==> src/rtl/multicycle_sequencer.sv <==
// multicycle_sequencer: FETCH/DECODE/EXEC/MEM/WB control FSM with a memory-ready handshake and an illegal-opcode trap
module multicycle_sequencer #(
  parameter int CNT_W = 16
) (
  input  logic             i_clk,
  input  logic             i_rst,
  input  logic [3:0]       i_opcode,
  input  logic             i_zero,
  input  logic             i_mem_ready,
  output logic             o_pc_write,
  output logic             o_pc_src,
  output logic             o_ir_write,
  output logic             o_reg_dst,
  output logic             o_alu_src,
  output logic [1:0]       o_alu_op,
  output logic             o_mem_read,
  output logic             o_mem_write,
  output logic             o_mem_to_reg,
  output logic             o_reg_write,
  output logic             o_halted,
  output logic [CNT_W-1:0] o_instr_count,
  output logic [2:0]       o_state
);
  typedef enum logic [2:0] {
    S_FETCH  = 3'd0,
    S_DECODE = 3'd1,
    S_EXEC   = 3'd2,
    S_MEM    = 3'd3,
    S_WB     = 3'd4,
    S_TRAP   = 3'd7
  } state_t;
  localparam logic [3:0] OP_R = 4'b0110, OP_I = 4'b0001, OP_LS = 4'b0010, OP_SS = 4'b0011, OP_BEQ = 4'b0100;
  state_t           r_state, w_next;
  logic [3:0]       r_op;
  logic [CNT_W-1:0] r_cnt;
  logic             w_retire, w_legal;
  logic             w_pc_write, w_pc_src, w_ir_write, w_reg_dst, w_alu_src;
  logic             w_mem_read, w_mem_write, w_mem_to_reg, w_reg_write;
  logic [1:0]       w_alu_op;
  assign w_legal = i_opcode == OP_R || i_opcode == OP_I || i_opcode == OP_LS ||
                   i_opcode == OP_SS || i_opcode == OP_BEQ;
  always_ff @(posedge i_clk or posedge i_rst) begin
    if (i_rst) begin
      r_state <= S_FETCH;
      r_op    <= '0;
      r_cnt   <= '0;
    end else begin
      r_state <= w_next;
      r_op    <= (r_state == S_DECODE) ? i_opcode : r_op;
      r_cnt   <= w_retire ? r_cnt + CNT_W'(1) : r_cnt;
    end
  end
  always_comb begin
    w_next       = r_state;
    w_retire     = 1'b0;
    w_pc_write   = 1'b0;
    w_pc_src     = 1'b0;
    w_ir_write   = 1'b0;
    w_reg_dst    = 1'b0;
    w_alu_src    = 1'b0;
    w_alu_op     = 2'b00;
    w_mem_read   = 1'b0;
    w_mem_write  = 1'b0;
    w_mem_to_reg = 1'b0;
    w_reg_write  = 1'b0;
    case (r_state)
      S_FETCH: begin
        w_mem_read = 1'b1;
        w_ir_write = i_mem_ready;
        w_pc_write = i_mem_ready;
        w_next     = i_mem_ready ? S_DECODE : S_FETCH;
      end
      S_DECODE: w_next = w_legal ? S_EXEC : S_TRAP;
      S_EXEC: begin
        w_alu_src  = r_op != OP_R && r_op != OP_BEQ;
        w_alu_op   = r_op == OP_R ? 2'b10 : r_op == OP_BEQ ? 2'b01 : 2'b00;
        w_pc_src   = r_op == OP_BEQ;
        w_pc_write = r_op == OP_BEQ && i_zero;
        w_retire   = r_op == OP_BEQ;
        w_next     = r_op == OP_BEQ ? S_FETCH : (r_op == OP_LS || r_op == OP_SS) ? S_MEM : S_WB;
      end
      S_MEM: begin
        w_alu_src   = 1'b1;
        w_mem_read  = r_op == OP_LS;
        w_mem_write = r_op == OP_SS;
        w_retire    = i_mem_ready && r_op == OP_SS;
        w_next      = !i_mem_ready ? S_MEM : r_op == OP_LS ? S_WB : S_FETCH;
      end
      S_WB: begin
        w_reg_write  = 1'b1;
        w_reg_dst    = r_op == OP_R;
        w_mem_to_reg = r_op == OP_LS;
        w_retire     = 1'b1;
        w_next       = S_FETCH;
      end
      S_TRAP:  w_next = S_TRAP;
      default: w_next = S_FETCH;
    endcase
  end
  // Reset masks every control output combinationally, even FETCH's read request.
  assign o_pc_write    = w_pc_write   & ~i_rst;
  assign o_pc_src      = w_pc_src     & ~i_rst;
  assign o_ir_write    = w_ir_write   & ~i_rst;
  assign o_reg_dst     = w_reg_dst    & ~i_rst;
  assign o_alu_src     = w_alu_src    & ~i_rst;
  assign o_alu_op      = w_alu_op     & {2{~i_rst}};
  assign o_mem_read    = w_mem_read   & ~i_rst;
  assign o_mem_write   = w_mem_write  & ~i_rst;
  assign o_mem_to_reg  = w_mem_to_reg & ~i_rst;
  assign o_reg_write   = w_reg_write  & ~i_rst;
  assign o_halted      = (r_state == S_TRAP) & ~i_rst;
  assign o_instr_count = r_cnt;
  assign o_state       = r_state;
endmodule

==> config.mk <==
export PLATFORM = ihp-sg13g2
export DESIGN_NAME = multicycle_sequencer
export DESIGN_NICKNAME = d
export VERILOG_FILES = /design/src/rtl/multicycle_sequencer.sv
export SDC_FILE = /design/constraint.sdc
export NUM_CORES = 1
export LEC_CHECK = 0
export ABC_AREA = 0
export BUFFER_PORTS_ARGS = -buffer_cell sg13g2_buf_2
export CORE_MARGIN = 20
export CORE_UTILIZATION = 38
export CTS_CLUSTER_SIZE = 7
export DETAILED_ROUTE_END_ITERATION = 8
export GPL_ROUTABILITY_DRIVEN = 0
export PLACE_DENSITY = 0.67
export SYNTH_ARGS = -nofsm -noshare
export SYNTH_HDL_FRONTEND = slang
export SYNTH_SLANG_ARGS = --single-unit
==> constraint.sdc <==
create_clock -name i_clk -period 2.55 [get_ports i_clk]
set_input_delay 0.1275 -clock i_clk [delete_from_list [all_inputs] [get_ports i_clk]]
set_output_delay 0.1275 -clock i_clk [all_outputs]
set_load 0.02 [all_outputs]
==> impl_metrics.toml, run 1 <==
[clocking]
postCtsHoldBufs = 0
post-cts-setup-buffers = 0
cts.repair.resized = 0
h-tree-depth = 2
clock_sinks = 23
cts.clk_slew.worst_paths_ns = 0.04
clk-insertion-delay-late_ns = 0.19
cts_root_buffer = "buf_4"
clockBufferDepth = 2
cts_buffers = 5
cts_tree = "built"

[global_routing]
grt_max_degree = 9
grt_pass1_vias = 1106
grt_use_total = 0.0452
antenna_found_initial = 0
grt_pass1_wl_mm = 6.90
grt_overflow_total = 0

[worst_setup_path]
timing.critical_path.buf_inv = 3
required_ns = 2.61
cp_slowest_cell = "dfrbpq_1"
start_kind = "flop"
worstSetupEndpointType = "flop"
crit_fanout = 8
path_cells = "buf_1, nand2b_1, nor4_1, a221oi_1, buf_1, buf_1, nor3_1, xor2_1"
worstSetupPathType = "reg -> reg"
critical_path.most_common_cell = "buf_1"
cp_slowest_stage_delay_ns = 0.22
crit_family = "buffers and inverters"
worstPathArrival_ns = 1.57

[sta]
setup_violations = 0
skew_ns = 0.00395
post-route-period-util = 0.592
rsz0062_at_grt = "no"
period_minus_slack_ns = 1.51
worst_pin_slew_ns = 0.396
fin_tns_setup_ns = 0
drv_fanout = 0
fmax_ghz = 0.663
slew_violations = 0
timing.slew.headroom = 0.842
hold_viol_final = 0

[floorplanning]
pin_count = 39
die_x_microns = 117
fp.dieArea_sq_um = 13700
die_h_microns = 117
initial_core_util = 0.409
std_cell_rows = 19
core_area_sq_um = 5480
tapCellCount = 0

[routing]
drc = 0
vias_per_cell = 5.81
final_antenna_net_count = 0
drt-pass1-iter-count = 4
wl_per_cell_microns = 24.8
dr_total_vias = 1028
wl_mm = 4.39
dr.first_iter.drc_count = 53

[worst_hold_path]
hp-class = "in -> reg"

[synthesis]
yosys_register_bits = 23
postSynthCellCount = 130
synth-seq-area-share = 0.502
ys_warn_count = 1
yosysUniqueCellTypes = 26
synth.avg_cell_area_sq_um = 17.3
synthesis.area_sq_um = 2240
syn-num-nets = 138

[final_layout]
fill_cells = 327
final_cells = 177
drive_gt1_frac = 0.260
area_delta_synth_final_pct = 18.0
nNetsFinal = 186
design_area_sq_um = 2650
multi_input_area_sq_um = 989
antenna_cells = 0
seq_area_sq_um = 1130
mostFrequentLayoutCells = "buf_2, dfrbpq_1, nor3_1, nor2_1, inv_1"
final_common_cell = "buf_2"

[placement]
dpl_cell_area_sq_um = 2570
hpwl_mm = 3.67
port_buffers = 38
placed_cells = 171

[run_status]
outcome = "complete, no violations"

[job]
cap_violations = 0

[power_and_ir_drop]
p_leak_nw = 190
peakVddDrop_mv = 2.05
p_per_area_nw_per_um2 = 444
## where the power goes
group	total, mW	switching [mW]	internal (mW)
registers	0.679	0.0702	0.609
clock network	0.146	0.0725	0.0733
logic	0.351	0.199	0.151
total	1.18	0.342	0.834
## Yosys cell counts
cell	number	area, sq um
dfrbpq_1	23	1130
nor3_1	15	136
nor2_1	14	102
inv_1	11	59.9
xnor2_1	8	116
xor2_1	8	116
nand3_1	7	63.5
nand2_1	6	43.5
mux2_1	5	90.7
nand2b_1	5	45.4
nor4_1	4	43.5
nand4_1	3	32.7
o21ai_1	3	27.2
a21o_1	2	25.4
a21oi_1	2	18.1
buf_8	2	47.2
nand3b_1	2	25.4
or2_1	2	18.1
a221oi_1	1	14.5
and2_1	1	9.07
buf_1	1	7.26
buf_4	1	14.5
nand2_2	1	10.9
nor3_2	1	16.3
nor4_2	1	21.8
or3_1	1	12.7
## layer usage
layer | global-route usage | vias to the layer above | wire length (microns)
Metal1 | - | 554 | -
Metal2 | 0.106 | 450 | 2120
Metal3 | 0.0768 | 24 | 2160
Metal4 | 0.00172 | 0 | 113
Metal5 | 0 | - | 0
## worst paths after layout
kind	from	slack [ns]	depth (start not counted)	endpoint
max	o_state[2]$_DFF_PP0_	1.04	8	o_instr_count[5]$_DFFE_PP0P_
min	i_opcode[3]	0.14	2	r_op[3]$_DFFE_PP0P_
max reg2reg	o_state[2]$_DFF_PP0_	1.04	8	o_instr_count[5]$_DFFE_PP0P_
min reg2reg	o_instr_count[15]$_DFFE_PP0P_	0.29	1	o_instr_count[15]$_DFFE_PP0P_
max in group asynchronous	i_rst	1.80	4	o_instr_count[1]$_DFFE_PP0P_
min in group asynchronous	i_rst	0.21	2	o_state[0]$_DFF_PP0_
## metrics by stage
step	util	power, mW	hold slack, ns	setup WS [ns]
global route	0.483	1.24	0.128	0.905
global placement	0.469	1.03	0.269	1.18
finish	0.483	1.18	0.139	1.04
detailed placement	0.469	1.04	0.272	1.07
CTS	0.483	1.19	0.132	1.05
floorplan	-	0.934	0.257	1.09
## sequential cells by signal (all words and copies together), names as in the netlist
| name | flops |
|---|---|
| r_op | 4 |
| o_instr_count | 16 |
| o_state | 3 |
## cell families after synthesis
kind of cell           Yosys count  synth area share
AO/OA/AOI/OAI                    8            0.0380
flip-flops                      23             0.502
multiplexers                     5            0.0404
AND/OR/NAND/NOR                 63             0.259
XOR/XNOR                        16             0.103
buffers and inverters           15            0.0574
## area by class of cell
class                      instances  share of cell area
sequential                        23               0.425
multi-input combinational         92               0.373
timing repair buffer              45               0.149
clock buffer                       5              0.0274
inverter                          11              0.0226
clock inverter                     1             0.00205
Power figures use the tool's default switching activity.
==> run 2, diff against run 1 <==
--- a/config.mk
+++ b/config.mk
@@ -5,7 +5,7 @@
 export SDC_FILE = /design/constraint.sdc
 export NUM_CORES = 1
 export LEC_CHECK = 0
-export ABC_AREA = 0
+export ABC_AREA = 1
 export BUFFER_PORTS_ARGS = -buffer_cell sg13g2_buf_2
 export CORE_MARGIN = 20
 export CORE_UTILIZATION = 38
==> constraint.sdc (replaced) <==
create_clock -name i_clk -period 1.4 [get_ports i_clk]
set_input_delay 0.07 -clock i_clk [delete_from_list [all_inputs] [get_ports i_clk]]
set_output_delay 0.07 -clock i_clk [all_outputs]
set_load 0.02 [all_outputs]
==> run 2 against run 1 <==
  * Count of clock-buffer cells in the layout did not move
  * Critical endpoint is now o_instr_count[10]$_DFFE_PP0P_
  * Area after synthesis rose by 2.2%
  * Clock skew rose by 0.0031 ns
  * Synthesized cell count rose by 12%
  * Sequential share of layout area fell by 1.1 points
  * Worst hold slack got worse by 0.092 ns
  * Setup slack got worse by 0.83 ns
  * Non-clock buffer count fell by 2
  * Via count rose by 8.6%
  * Fmax rose by 27%
==> impl_metrics.toml, run 2 <==
[run_status]
outcome = "complete, no violations"

[routing]
wl_metal4_microns = 118
dr_total_vias = 1116
wl_metal3_mm = 2.12
dr.first_iter.drc_count = 51
wl_mm = 4.58
vias_per_cell = 5.81
final_antenna_net_count = 0
wl_metal2_mm = 2.34
drc = 0
drt-pass1-iter-count = 4
wl_per_cell_microns = 23.8

[sta]
skew_ns = 0.00701
period_minus_slack_ns = 1.18
post-route-period-util = 0.846
setup_violations = 0
rsz0062_at_grt = "no"
worst_pin_slew_ns = 0.265
slew_violations = 0
fmax_ghz = 0.844
timing.slew.headroom = 0.894
fin_tns_setup_ns = 0
drv_fanout = 0
whs_ns = 0.0471
hold_viol_final = 0

[power_and_ir_drop]
power.share.sequential = 0.575
swShare = 0.315
p_leak_nw = 191
total_power_mw = 2.25
pwr-share-clk = 0.123
peakVddDrop_mv = 9.73
p_per_area_nw_per_um2 = 827
p_switching_uw = 708
combPwrFrac = 0.302
internal-power_mw = 1.54

[global_routing]
grt_use_total = 0.0475
grt_max_degree = 9
grt_overflow_total = 0
grt_pass1_wl_mm = 7.23
grt_pass1_vias = 1159
antenna_found_initial = 0

[final_layout]
multi_input_area_sq_um = 1020
final_common_cell = "buf_2"
fill_cells = 331
nNetsFinal = 201
antenna_cells = 0
mostFrequentLayoutCells = "buf_2, dfrbpq_1, nand2_1, inv_1, nand3_1"
largest_reg_flops = 16
area_delta_synth_final_pct = 18.7
drive_gt1_frac = 0.302
seq_area_sq_um = 1130

[synthesis]
postSynthCellCount = 145
synthesis.area_sq_um = 2290
ys_warn_count = 1
yosys_register_bits = 23
yosysTopAreaCell = "dfrbpq_1"
yosys-top-cells-count = "dfrbpq_1, nand2_1, inv_1"
yosysUniqueCellTypes = 25
synth_area_leaders = "dfrbpq_1, nand2_1, xnor2_1, nand3_1, nor3_2"
synth-seq-area-share = 0.491
synth_most_common_cell = "dfrbpq_1"
syn-num-nets = 153
synth.avg_cell_area_sq_um = 15.8
synth_ff_type = "dfrbpq_1"
yosys.area.top_type_share = 0.491

[clocking]
h-tree-depth = 2
post-cts-setup-buffers = 0
cts_tree = "built"
cts_buffers = 5
cts.clk_slew.worst_paths_ns = 0.05
clk-insertion-delay-late_ns = 0.20
clockBufferDepth = 2
cts.repair.resized = 0
cts_root_buffer = "buf_4"
postCtsHoldBufs = 0
clock_sinks = 23

[floorplanning]
core_area_sq_um = 5550
tapCellCount = 0
pin_count = 39
std_cell_rows = 19
initial_core_util = 0.413
die_x_microns = 118
fp.dieArea_sq_um = 13800
die_h_microns = 118

[placement]
hpwl_mm = 3.74
port_buffers = 38

[job]
cap_violations = 0

[worst_hold_path]
hp-class = "in -> reg"

[worst_setup_path]
worstPathArrival_ns = 1.26
crit_fanout = 8
worstSetupEndpointType = "flop"
required_ns = 1.48
start_kind = "flop"
worstSetupPathType = "reg -> reg"
## run 2: path summary, 6_finish.rpt
check | to | cells past startpoint | slack (ns) | startpoint
hold reg to reg | o_instr_count[15]$_DFFE_PP0P_ | 1 | 0.28 | o_instr_count[15]$_DFFE_PP0P_
min in group asynchronous | o_instr_count[13]$_DFFE_PP0P_ | 2 | 0.24 | i_rst
max in group asynchronous | o_instr_count[4]$_DFFE_PP0P_ | 4 | 0.65 | i_rst
setup / recovery | o_instr_count[10]$_DFFE_PP0P_ | 7 | 0.22 | o_state[1]$_DFF_PP0_
setup reg to reg | o_instr_count[10]$_DFFE_PP0P_ | 7 | 0.22 | o_state[1]$_DFF_PP0_
hold / removal | r_op[1]$_DFFE_PP0P_ | 3 | 0.05 | i_opcode[1]
## run 2: metrics by stage
| stage | worst slack [ns] | util | instance area, sq um | std cells |
|---|---|---|---|---|
| 2_1_floorplan | 0.357 | - | 2290 | 145 |
| 3_3_place_gp | 0.312 | 0.476 | 2640 | 186 |
| 3_5_place_dp | 0.238 | 0.476 | 2640 | 186 |
| 4_1_cts | 0.202 | 0.490 | 2720 | 192 |
| 5_1_grt | 0.112 | 0.490 | 2720 | 192 |
| 6_report | 0.215 | 0.490 | 2720 | 192 |
## run 2: cell type report
cell class | instances | area share
Multi-Input combinational cell | 101 | 0.374
Sequential cell | 23 | 0.414
Timing Repair Buffer | 43 | 0.140
Inverter | 19 | 0.0433
Clock buffer | 5 | 0.0267
Clock inverter | 1 | 0.00200
## run 2: layer usage
| layer | up-vias | track usage | share of wire |
|---|---|---|---|
| Metal5 | - | 0 | 0 |
| Metal4 | 0 | 0 | 0.026 |
| Metal3 | 24 | 0.0789 | 0.46 |
| Metal2 | 498 | 0.115 | 0.51 |
| Metal1 | 594 | - | - |
## run 2: kinds of logic after synthesis
kind of cell,synth area share
AOI/OAI and AO/OA,0.0767
DFF,0.491
muxes,0.00791
and+or+nand+nor,0.283
buffers and inverters,0.0649
xor gates and xnor gates,0.0760
## run 2: power groups by stage
stage | Combinational, mW | Sequential [mW] | Clock (mW)
floorplan | 0.403 | 1.35 | 0
global placement | 0.667 | 1.29 | 0
detailed placement | 0.684 | 1.31 | 0
CTS | 0.685 | 1.30 | 0.286
global route | 0.754 | 1.32 | 0.305
finish | 0.679 | 1.29 | 0.277
## run 2: critical path: stages, from the launching register on
cell	delay, ns
dfrbpq_1	0.27
inv_1	0.09
nor3_2	0.13
a21oi_1	0.11
nand2_2	0.10
buf_1	0.15
nand3_1	0.12
nor2b_1	0.10
==> run 3, diff against run 2 <==
--- a/config.mk
+++ b/config.mk
@@ -5,7 +5,7 @@
 export SDC_FILE = /design/constraint.sdc
 export NUM_CORES = 1
 export LEC_CHECK = 0
-export ABC_AREA = 1
+export ABC_AREA = 0
 export BUFFER_PORTS_ARGS = -buffer_cell sg13g2_buf_2
 export CORE_MARGIN = 20
 export CORE_UTILIZATION = 38
==> constraint.sdc (replaced) <==
create_clock -name i_clk -period 1.1 [get_ports i_clk]
set_input_delay 0.055 -clock i_clk [delete_from_list [all_inputs] [get_ports i_clk]]
set_output_delay 0.055 -clock i_clk [all_outputs]
set_load 0.02 [all_outputs]
==> run 3 against run 2 <==
  * The run now ends with setup timing unresolved
  * Total power rose by 47%
  * Sequential share of layout area fell by 6.8 points
  * Die area fell by 1.4%
  * Clock skew fell by 0.0030 ns
  * Critical path depth did not move
  * Worst hold slack improved by 0.022 ns
  * Critical path type unchanged
  * Largest power group unchanged
==> impl_metrics.toml, run 3 (same netlist as run 1, synthesis figures left out) <==
[clocking]
clk-insertion-delay-late_ns = 0.19
cts_tree = "built"
clock_sinks = 23
clockBufferDepth = 2
cts_root_buffer = "buf_4"
h-tree-depth = 2
cts_buffers = 5
cts.clk_slew.worst_paths_ns = 0.04
postCtsHoldBufs = 0

[routing]
vias_per_cell = 5.54
dr.first_iter.drc_count = 50
final_antenna_net_count = 0
wl_mm = 5.45
wl_per_cell_microns = 24.3
dr_total_vias = 1240
drt-pass1-iter-count = 4
drc = 0

[placement]
hpwl_mm = 3.96
place_ws_ns = -0.0599
port_buffers = 38

[global_routing]
grt_max_degree = 9
antenna_found_initial = 0
grt_pass1_vias = 1271
grt_use_total = 0.0528
grt_overflow_total = 0
grt_pass1_wl_mm = 8.09

[worst_setup_path]
crit_path_start = "o_state[2]$_DFF_PP0_"
worstSetupPathType = "reg -> reg"
reg2reg_depth = 7
path_cells = "nand2b_1, nor4_2, a221oi_1, buf_2, buf_2, nand3b_1, xnor2_1"
crit_cells = 7
cp_slowest_cell = "dfrbpq_2"
crit_family = "simple AND/OR/NAND/NOR gates"
crit_fanout = 4
cp-endpoint = "o_instr_count[2]$_DFFE_PP0P_"
worstPathArrival_ns = 1.22
r2r_start = "o_state[2]$_DFF_PP0_"
timing.critical_path.buf_inv = 2
reg2reg_slack_ns = -0.05
critical_path.most_common_cell = "buf_2"
required_ns = 1.17
cp_slowest_stage_delay_ns = 0.20
worst_r2r_endpoint = "o_instr_count[2]$_DFFE_PP0P_"
start_kind = "flop"
worstSetupEndpointType = "flop"

[final_layout]
antenna_cells = 0
final_common_cell = "buf_2"
area_delta_synth_final_pct = 47.5
largest_reg_flops = 16
seq_area_sq_um = 1150
mostFrequentLayoutCells = "buf_2, buf_1, dfrbpq_1, dfrbpq_2"
nNetsFinal = 231
fill_cells = 314
multi_input_area_sq_um = 1130
drive_gt1_frac = 0.438

[floorplanning]
initial_core_util = 0.409
die_x_microns = 117
tapCellCount = 0
core_area_sq_um = 5480
die_h_microns = 117
fp.dieArea_sq_um = 13700
std_cell_rows = 19
pin_count = 39

[sta]
period_minus_slack_ns = 1.15
skew_ns = 0.00403
hold_viol_final = 0
setup_violations = 7
whs_ns = 0.0688
fin_ws_ns = -0.0459
rsz0062_at_grt = "yes"
timing.slew.headroom = 0.914
drv_fanout = 0
post-route-period-util = 1.04
worst_pin_slew_ns = 0.216
fmax_ghz = 0.873
slew_violations = 0

[power_and_ir_drop]
p_leak_nw = 154
p_per_area_nw_per_um2 = 999
peakVddDrop_mv = 12.9

[job]
cap_violations = 0

[run_status]
violations = "setup timing"
outcome = "finished with violations"

[worst_hold_path]
hp-class = "in -> reg"
==> run 3: cell types whose count changed in the layout (fill, tap and decap cells not counted), moves of 7 or more <==
cell      delta
dfrbpq_1    -11
inv_1        -7
nand2_1     -16
buf_2        +7
buf_8        +7
buf_1       +33
dfrbpq_2    +11
==> run 3: worst reg2reg max path: stages, from the launching register on <==
cell      delay [ns]
dfrbpq_2        0.20
nand2b_1        0.10
nor4_2          0.15
a221oi_1        0.14
buf_2           0.12
buf_2           0.09
nand3b_1        0.12
xnor2_1         0.12
==> run 3: per-layer routing <==
| layer | global-route usage | up-vias | wire [microns] |
|---|---|---|---|
| Metal5 | 0 | - | 0 |
| Metal1 | - | 646 | - |
| Metal3 | 0.0815 | 31 | 2320 |
| Metal4 | 0.000688 | 0 | 174 |
| Metal2 | 0.136 | 563 | 2950 |
==> run 3: final cells by class <==
type,instances,share of cell area
inverters,11,0.0241
flip-flops and latches,23,0.346
multi-input cells,92,0.340
clock buffers,7,0.0263
clock inverters,1,0.00164
repair buffers,90,0.261
==> run 3: power by group <==
part | total (mW) | switching [mW] | internal, mW
Clock | 0.367 | 0.177 | 0.190
Combinational | 1.38 | 0.709 | 0.666
Sequential | 1.56 | 0.117 | 1.45
Total | 3.31 | 1.00 | 2.30
==> run 3: repair_timing <==
action,4_1_cts,5_1_grt
cloned,0,0
endpoints found under the setup margin,21,25
setup buffers,7,16
gates resized for setup,17,32
pin swaps,16,16
==> run 3: how the worst min path moves through the flow <==
| stage | start | endpoint | slack [ns] | depth (start not counted) |
|---|---|---|---|---|
| floorplan | i_rst | o_halted | 0.17 | 1 |
| global placement | i_opcode[3] | r_op[3]$_DFFE_PP0P_ | 0.26 | 2 |
| detailed placement | i_opcode[3] | r_op[3]$_DFFE_PP0P_ | 0.26 | 2 |
| CTS | i_opcode[0] | r_op[0]$_DFFE_PP0P_ | 0.06 | 2 |
| global route | i_opcode[2] | r_op[2]$_DFFE_PP0P_ | 0.06 | 2 |
| finish | i_opcode[3] | r_op[3]$_DFFE_PP0P_ | 0.07 | 2 |
==> run 3: stage by stage <==
step	cells	cell area, sq um	setup TNS, ns	power (mW)	util
3_3_place_gp	195	2800	0	2.55	0.511
3_5_place_dp	195	2800	-0.319	2.58	0.511
2_1_floorplan	130	2290	-0.0979	2.20	-
5_1_grt	224	3310	-1.17	3.47	0.604
4_1_cts	210	3030	-0.275	3.03	0.552
6_report	224	3310	-0.141	3.31	0.604
